`src/rtl/kaiser_pipe_pkg.sv`:
```
// Shared types and constants for the CPU pipeline stage registers.
package kaiser_pipe_pkg;

  localparam int unsigned CTRL_W = 22;
  localparam int unsigned REG_W  = 3;
  localparam int unsigned IMM_W  = 16;

  typedef struct packed {
    logic [CTRL_W-1:0] control;
    logic [REG_W-1:0]  rm;
    logic [REG_W-1:0]  rn;
    logic [REG_W-1:0]  rd;
    logic [IMM_W-1:0]  imm;
  } pipe_payload_t;

  typedef enum logic [1:0] {EMPTY, MAIN, SKID} pipe_state_t;

  localparam pipe_payload_t PIPE_NOP  = '0;
  localparam int unsigned   PAYLOAD_W = $bits(pipe_payload_t);

endpackage

```
`src/rtl/pipe_payload_reg.sv`:
```
// Payload-wide register: async active-low reset to NOP, synchronous clear beats enable.
module pipe_payload_reg
  import kaiser_pipe_pkg::*;
#(
  parameter int unsigned Width = PAYLOAD_W
) (
  input  logic             clk,
  input  logic             rst,
  input  logic             en,
  input  logic             clr,
  input  logic [Width-1:0] d,
  output logic [Width-1:0] q
);

  always_ff @(posedge clk or negedge rst) begin
    if (!rst) begin
      q <= '0;
    end else if (clr) begin
      q <= '0;
    end else if (en) begin
      q <= d;
    end
  end

endmodule

```
`src/rtl/pipeline_stage_hs.sv`:
```
// Valid/ready pipeline stage register for the decoded-instruction payload.
// Define PIPE_SKID_EN for the two-entry build with a registered in_ready.
module pipeline_stage_hs #(
  parameter int unsigned CTRL_W = kaiser_pipe_pkg::CTRL_W,
  parameter int unsigned REG_W  = kaiser_pipe_pkg::REG_W,
  parameter int unsigned IMM_W  = kaiser_pipe_pkg::IMM_W
) (
  input  logic              clk,
  input  logic              rst,
  input  logic              in_valid,
  output logic              in_ready,
  input  logic [CTRL_W-1:0] control_in,
  input  logic [REG_W-1:0]  num_Rm_in,
  input  logic [REG_W-1:0]  num_Rn_in,
  input  logic [REG_W-1:0]  num_Rd_in,
  input  logic [IMM_W-1:0]  imm_in,
  input  logic              flush,
  output logic              out_valid,
  input  logic              out_ready,
  output logic [CTRL_W-1:0] control_out,
  output logic [REG_W-1:0]  num_Rm_out,
  output logic [REG_W-1:0]  num_Rn_out,
  output logic [REG_W-1:0]  num_Rd_out,
  output logic [IMM_W-1:0]  imm_out,
  output logic [15:0]       stall_cnt
);
  import kaiser_pipe_pkg::*;

  // Widths must match the package payload struct.
  pipe_state_t   state_q, state_d;
  pipe_payload_t in_payload, main_q, main_d;
  logic          main_en, main_clr;
  logic          in_xfer, out_xfer;
  logic [15:0]   stall_q;

  always_comb begin
    in_payload         = PIPE_NOP;
    in_payload.control = control_in;
    in_payload.rm      = num_Rm_in;
    in_payload.rn      = num_Rn_in;
    in_payload.rd      = num_Rd_in;
    in_payload.imm     = imm_in;
  end

  assign out_valid = (state_q != EMPTY);
  assign in_xfer   = in_valid && in_ready && !flush;
  assign out_xfer  = out_valid && out_ready && !flush;

`ifdef PIPE_SKID_EN
  pipe_payload_t skid_q;
  logic          skid_en, skid_clr;
  logic          in_ready_q;

  always_comb begin
    state_d  = state_q;
    main_d   = in_payload;
    main_en  = 1'b0;
    main_clr = flush;
    skid_en  = 1'b0;
    skid_clr = flush;
    unique case (state_q)
      EMPTY: begin
        if (in_xfer) begin
          state_d = MAIN;
          main_en = 1'b1;
        end
      end
      MAIN: begin
        if (in_xfer && out_xfer) begin
          main_en = 1'b1;
        end else if (in_xfer) begin
          state_d = SKID;
          skid_en = 1'b1;
        end else if (out_xfer) begin
          state_d  = EMPTY;
          main_clr = 1'b1;
        end
      end
      SKID: begin
        if (out_xfer) begin
          state_d  = MAIN;
          main_d   = skid_q;
          main_en  = 1'b1;
          skid_clr = 1'b1;
        end
      end
      default: state_d = EMPTY;
    endcase
    if (flush) state_d = EMPTY;
  end

  // Registered ready breaks the out_ready -> in_ready combinational chain.
  always_ff @(posedge clk or negedge rst) begin
    if (!rst) begin
      in_ready_q <= 1'b1;
    end else begin
      in_ready_q <= (state_d != SKID);
    end
  end

  assign in_ready = in_ready_q;

  pipe_payload_reg #(
    .Width(PAYLOAD_W)
  ) u_skid_reg (
    .clk(clk),
    .rst(rst),
    .en (skid_en),
    .clr(skid_clr),
    .d  (in_payload),
    .q  (skid_q)
  );
`else
  assign in_ready = !out_valid || out_ready;

  always_comb begin
    state_d  = state_q;
    main_d   = in_payload;
    main_en  = 1'b0;
    main_clr = flush;
    unique case (state_q)
      EMPTY: begin
        if (in_xfer) begin
          state_d = MAIN;
          main_en = 1'b1;
        end
      end
      MAIN: begin
        // With the output held, an input transfer implies an output transfer.
        if (in_xfer) begin
          main_en = 1'b1;
        end else if (out_xfer) begin
          state_d  = EMPTY;
          main_clr = 1'b1;
        end
      end
      default: state_d = EMPTY;
    endcase
    if (flush) state_d = EMPTY;
  end
`endif

  always_ff @(posedge clk or negedge rst) begin
    if (!rst) begin
      state_q <= EMPTY;
    end else begin
      state_q <= state_d;
    end
  end

  always_ff @(posedge clk or negedge rst) begin
    if (!rst) begin
      stall_q <= '0;
    end else if (out_valid && !out_ready && !flush && (stall_q != 16'hFFFF)) begin
      stall_q <= stall_q + 16'd1;
    end
  end

  pipe_payload_reg #(
    .Width(PAYLOAD_W)
  ) u_main_reg (
    .clk(clk),
    .rst(rst),
    .en (main_en),
    .clr(main_clr),
    .d  (main_d),
    .q  (main_q)
  );

  assign control_out = main_q.control;
  assign num_Rm_out  = main_q.rm;
  assign num_Rn_out  = main_q.rn;
  assign num_Rd_out  = main_q.rd;
  assign imm_out     = main_q.imm;
  assign stall_cnt   = stall_q;

endmodule

```
`config.mk`:
```
export PLATFORM = ihp-sg13g2
export DESIGN_NAME = pipeline_stage_hs
export DESIGN_NICKNAME = d
export VERILOG_FILES = /design/src/rtl/kaiser_pipe_pkg.sv /design/src/rtl/pipe_payload_reg.sv /design/src/rtl/pipeline_stage_hs.sv
export SDC_FILE = /design/constraint.sdc
export NUM_CORES = 1
export LEC_CHECK = 0
export BUFFER_PORTS_ARGS = -buffer_cell sg13g2_buf_2
export CAP_MARGIN = 20
export CORE_AREA = 18 18 125 128
export CTS_BUF_LIST = sg13g2_buf_16
export DETAILED_ROUTE_END_ITERATION = 10
export DIE_AREA = 0 0 143 146
export HOLD_SLACK_MARGIN = 0.02
export PLACE_DENSITY_LB_ADDON = 0.25
export SLEW_MARGIN = 20
export SYNTH_ARGS = -nofsm -noshare
export SYNTH_HDL_FRONTEND = slang
export SYNTH_SLANG_ARGS = --single-unit
export TNS_END_PERCENT = 1
```
`constraint.sdc`:
```
create_clock -name clk -period 1.2 [get_ports clk]
set_clock_uncertainty 0.2 [all_clocks]
set_input_delay 0.12 -clock clk [delete_from_list [all_inputs] [get_ports clk]]
set_output_delay 0.12 -clock clk [all_outputs]
set_load 0.02 [all_outputs]
```
==> results of run 1 <==
-- worst max-delay path, cell delays in order (launching register included) --
cell,delay [ns]
dfrbpq_2,0.18
nor2b_2,0.14
inv_4,0.05
nor4_2,0.17
buf_8,0.13
nand4_1,0.14
xnor2_1,0.12
-- cell usage after synthesis, types with 3 or more instances --
cell and n:
xnor2_1 6, nand2_1 54, a21oi_1 9, nand4_1 7, and2_1 5, nand3_1 5
nor2_1 4, dfrbpq_1 64, and4_1 3, inv_1 54, o21ai_1 49, buf_1 11
xor2_1 3
-- layer usage --
layer | vias to the layer above | share of wire (%) | global-route usage, %
Metal5 | - | 0 | 0
Metal4 | 0 | 1.9 | 0.108
Metal3 | 54 | 43 | 13.4
Metal2 | 1236 | 55 | 23.1
Metal1 | 1458 | - | -
-- power by group through the flow --
stage	combinational [µW]	clock, µW	sequential, µW
2_1_floorplan	129	0	3260
3_3_place_gp	532	0	3160
3_5_place_dp	542	0	3160
4_1_cts	668	2910	3140
5_1_grt	740	3000	3160
6_report	686	2880	3150
-- flip-flops by register name, summed over array words and instances (netlist names) --
register / cells
stall_cnt: 16
u_main_reg.q: 47
state_q: 1
-- final timing paths --
path | start | end | slack, ns | depth (start not counted)
worst max-delay path | state_q[0] | stall_cnt[12] | -0.04 | 6
worst min-delay path | u_main_reg.q[30] | u_main_reg.q[30] | 0.09 | 2
worst max register to register | state_q[0] | stall_cnt[12] | -0.04 | 6
worst min register to register | u_main_reg.q[30] | u_main_reg.q[30] | 0.09 | 2
max in group asynchronous | rst | u_main_reg.q[4] | 0.12 | 4
min in group asynchronous | rst | stall_cnt[6] | 0.34 | 2
-- area by class of cell --
cell class,instances,area [µm²],area share [%]
sequential,64,3140,37.9
timing repair buffer,228,2520,30.4
multi-input combinational,157,1480,17.8
clock buffer,17,771,9.29
inverter,55,305,3.67
clock inverter,15,81.6,0.984
-- through the flow --
stage | hold slack, ns | util, % | instances | instance area [µm²] | setup WS [ns]
5_1_grt | 0.108 | 73.6 | 536 | 8300 | -0.121
6_report | 0.0940 | 73.6 | 536 | 8300 | -0.0367
3_3_place_gp | 0.0807 | 56.8 | 444 | 6410 | -0.0471
2_1_floorplan | -0.0273 | - | 288 | 4990 | -0.124
3_5_place_dp | 0.0825 | 56.9 | 445 | 6410 | -0.133
4_1_cts | 0.0696 | 73.2 | 536 | 8250 | -0.00934
-- what timing repair did --
item,in CTS,in global routing
endpoints found under the setup margin,55,62
endpoints found under the hold margin,54,0
hold buffers,54,0
resized for setup,14,9
setup buffers,5,0
pin swaps,5,2
-- cells by family after synthesis --
family	share of synthesized area [%]
AND/OR/NAND/NOR	15.2
multiplexers	0.365
XOR/XNOR	2.63
AO/OA/AOI/OAI	10.8
buffers and inverters	7.92
flip-flops	63.1
==> run metrics, run 1 <==
slew at the pin closest to its max-slew limit=0.252 ns; period utilization=103%; power share of the combinational group=10.2%; number of clock sinks=64; Die ar.=20900 µm²; initial antenna violation count=0; most common cell after layout, fill and taps aside=buf_2; Clock Tree Root=buf_16; initial drt markers=161; row cnt=28; DRT Metal2 WL=7.51 mm; I/O pins=117; DR WL Metal3=5.80 mm; WL per Instance=25.3 µm; most frequent cells in the layout=131 x buf_2, 69 x inv_1, 61 x dfrbpq_1; Chip Width=143 µm; GPL Wtd Cong=0.505; status=complete, but fails checks; Flop pwr share=46.8%; Final TNS setup=-0.159 ns; Yosys cell types=23; CTS tree=built; post-synthesis sequential area ratio=63.1%; Routed WL=13.6 mm; synth warn=1; Yosys top cell area share=63.1%; Initial Util=44.1%; PortBufs=116; Critical Path Start Type=flip-flop; Hold Vio Cnt, Final=0; Critical Path RT=1.08 ns; Synth Instances=288; dpl hpwl=9.09 mm; vias in the first global route=2927; ys flop type=dfrbpq_1; Area growth, synth to finish=66.9%; post-route ant nets=0; synthesized flop and latch total=64; Tapcell Cnt=0; Die H=146 µm; Via Count=2748; Crit. End Element=flip-flop; fin nets=575; syn_nets=340; critical path type=reg -> reg; Worst Hold Class=reg -> reg; Lkg Pwr=0.272 µW; # DRC=0; drt pass-1 iters=4; worst setup margin=-0.0367 ns; total chip power=6720 µW; critical path peak fanout=8; Metal4 wire length=260 µm; max-slew violation count=0; share of cells above drive strength 1=31.9%; Max Clock Freq=809 MHz; pwr dens=810 nW/µm²; Peak VDD IR=9.23 mV; routed vias/inst=5.13; H-tree levels=4; worst skew pair latency=0.21 ns; net switching fraction of the power=18.2%; ranking of synthesized cells by area=dfrbpq_1 63%, o21ai_1 8.9%, nand2_1 7.9%, inv_1 5.9%, xnor2_1 1.8%; Period minus WS final=1.24 ns; # setup viols final=16; # fillers=468; Post-Syn Area per Cell=17.3 µm²; clock power share=42.9%; CP arrival=1.12 ns; Slew HR=90.0%; first-pass GRT wire length=20.5 mm; mapped cell area=4970 µm²; CTS max path bufs=2; largest net degree at the start of global routing=17; Cell Int Power=5500 µW; Net Switching=1220 µW; RSZ-0062 raised after global routing=yes; cts bufs inserted=17; failing checks=fanout limit, setup timing; antenna diode count=0; GRT overflow=0; cell taking the most area after synthesis=dfrbpq_1; Total GRT Usage=8.92%; clock-pin slew on the worst setup and hold paths=0.02 ns; core box area=11300 µm²; max_cap viols=0; max-fanout violation count=1
Power figures use the tool's default switching activity.
==> inputs of run 2 (changes only) <==
--- a/config.mk
+++ b/config.mk
@@ -5,12 +5,14 @@
 export SDC_FILE = /design/constraint.sdc
 export NUM_CORES = 1
 export LEC_CHECK = 0
+export ABC_AREA = 1
 export BUFFER_PORTS_ARGS = -buffer_cell sg13g2_buf_2
 export CAP_MARGIN = 20
-export CORE_AREA = 18 18 125 128
+export CORE_AREA = 18 18 127 130
 export CTS_BUF_LIST = sg13g2_buf_16
+export CTS_CLUSTER_SIZE = 5
 export DETAILED_ROUTE_END_ITERATION = 10
-export DIE_AREA = 0 0 143 146
+export DIE_AREA = 0 0 145 148
 export HOLD_SLACK_MARGIN = 0.02
 export PLACE_DENSITY_LB_ADDON = 0.25
 export SLEW_MARGIN = 20
==> constraint.sdc (replaced) <==
create_clock -name clk -period 1 [get_ports clk]
set_clock_uncertainty 0.2 [all_clocks]
set_input_delay 0.1 -clock clk [delete_from_list [all_inputs] [get_ports clk]]
set_output_delay 0.1 -clock clk [all_outputs]
set_load 0.02 [all_outputs]
==> run metrics, run 2 <==
status=complete, but fails checks; failing checks=fanout limit, setup timing; Metal4 wire length=683 µm; fin nets=628; Clock Tree Root=buf_16; Lkg Pwr=0.283 µW; Total GRT Usage=8.84%; Critical Path RT=0.89 ns; Crit. End Element=flip-flop; DRT Metal2 WL=7.98 mm; Design Area, Final=8820 µm²; core box area=11900 µm²; max-fanout violation count=1; slew at the pin closest to its max-slew limit=0.245 ns; pwr dens=923 nW/µm²; placed insts=491; Post-Layout Cell Count=589; number of clock sinks=64; GRT overflow=0; CP arrival=1.67 ns; share of cells above drive strength 1=37.9%; GPL Wtd Cong=0.533; most common cell after layout, fill and taps aside=buf_2; first-pass GRT wire length=21.1 mm; worst skew pair latency=0.21 ns; clock-pin slew on the worst setup and hold paths=0.02 ns; Period minus WS final=1.78 ns; most frequent cells in the layout=131 x buf_2, 73 x inv_1, 60 x dfrbpq_1; Die H=148 µm; Hold Vio Cnt, Final=0; synth warn=1; mapped cell area=5220 µm²; worst setup margin=-0.779 ns; area post-placement=6840 µm²; post-route ant nets=0; PortBufs=116; row cnt=29; dpl hpwl=9.25 mm; max_cap viols=0; CTS max path bufs=2; routed vias/inst=5.04; Tapcell Cnt=0; Routed WL=13.7 mm; critical path type=reg -> reg; synthesized flop and latch total=64; Critical Path Start Type=flip-flop; initial antenna violation count=0; most frequent cell after synthesis=dfrbpq_1; Max Clock Freq=562 MHz; I/O pins=117; ranking of synthesized cells by area=dfrbpq_1 60%, o21ai_1 8.9%, nand2_1 8.5%, inv_1 6.4%, nand2_2 4.6%; # DRC=0; max-slew violation count=0; total chip power=8140 µW; Hold Crit Depth=5; # setup viols final=56; initial drt markers=180; antenna diode count=0; FF-to-FF setup slack=-0.78 ns; CTS tree=built; cell taking the most area after synthesis=dfrbpq_1; Die ar.=21500 µm²; DR WL Metal3=5.03 mm; max reg flops=47; Worst Hold Class=in -> reg; H-tree levels=4; post-synthesis sequential area ratio=60.1%; RSZ-0062 raised after global routing=yes; period utilization=178%; drt pass-1 iters=4; Area growth, synth to finish=69.1%; syn_nets=371; most frequent cells after synthesis=64 x dfrbpq_1, 61 x inv_1, 61 x nand2_1; Post-Syn Area per Cell=16.4 µm²; vias in the first global route=3021; Synth Instances=319; Chip Width=145 µm; Yosys top cell area share=60.1%; Initial Util=43.9%; WL per Instance=23.2 µm; worst-case reg-to-reg path depth=16; Largest Register=u_main_reg.q; critical path peak fanout=4; Slew HR=90.2%; Peak VDD IR=12.0 mV; Yosys cell types=18; cts bufs inserted=17; largest net degree at the start of global routing=17; ys flop type=dfrbpq_1; Final TNS setup=-11.97 ns; Via Count=2967
run 2: cell count changes after synthesis, sizes merged, moves of 4 or more:
cell / change
a21oi: -5
and2: -5
nand3: +13
nand2: +29
nor4: -4
inv: +6
nand4: -6
nor2: +4
run 2: cell type report:
class                   instances  area (µm²)
clock buffers                  17         771
flip-flops and latches         64        3140
repair buffers                252        2790
fillers                       505        3070
multi-input cells             180        1690
inverters                      61         341
clock inverters                15        81.6
run 2: cell families after synthesis:
| logic type | after synthesis | share of synthesized area [%] |
|---|---|---|
| flops | 64 | 60.1 |
| simple gates | 117 | 19.2 |
| buf+inv | 75 | 8.90 |
| xor+xnor | 7 | 1.95 |
| compound gates | 56 | 9.81 |
run 2: critical path, stage by stage (launching register included):
cell and delay [ns]:
dfrbpq_2 0.18, nand2_2 0.06, nor3_2 0.11, buf_1 0.10, buf_1 0.08, buf_1 0.06
buf_1 0.06, buf_1 0.07, buf_1 0.07, buf_1 0.06, buf_1 0.06, buf_1 0.06
buf_1 0.11, nand3_1 0.12, xnor2_1 0.10, nand3_1 0.11, nand2_2 0.05
run 2: final timing paths:
| path | end | startpoint |
|---|---|---|
| max | stall_cnt[6] | stall_cnt[1] |
| min | stall_cnt[11] | flush |
| max reg2reg | stall_cnt[6] | stall_cnt[1] |
| min reg2reg | u_main_reg.q[3] | u_main_reg.q[3] |
| max in group asynchronous | u_main_reg.q[45] | rst |
| min in group asynchronous | stall_cnt[1] | rst |
run 2: where the power goes:
part	switching (µW)	internal [µW]
Clock	953	2490
Combinational	445	485
Sequential	66.2	3700
Total	1460	6680
run 2: layer usage:
layer / share of wire [%] / up-vias / global-route usage [%]
Metal5: 0 / - / 0
Metal4: 5.0 / 0 / 0.462
Metal3: 37 / 73 / 11.5
Metal2: 58 / 1327 / 25.5
Metal1: - / 1567 / -
run 2: metrics by stage:
step | setup WS [ns] | hold WS (ns) | util (%)
final | -0.779 | 0.0346 | 74.2
after global placement | -0.609 | 0.0734 | 57.4
after floorplan | -0.861 | -0.00299 | -
after detailed placement | -0.741 | 0.0786 | 57.5
after global routing | -0.938 | 0.0404 | 74.2
after CTS | -0.721 | 0.0266 | 72.8
run 2: what timing repair did:
item                                    4_1_cts  5_1_grt
resized for setup                            20       29
endpoints found under the setup margin       65       81
hold buffers                                 50        0
setup buffers                                 9       10
endpoints found under the hold margin        56        0
pin swaps                                     9        8
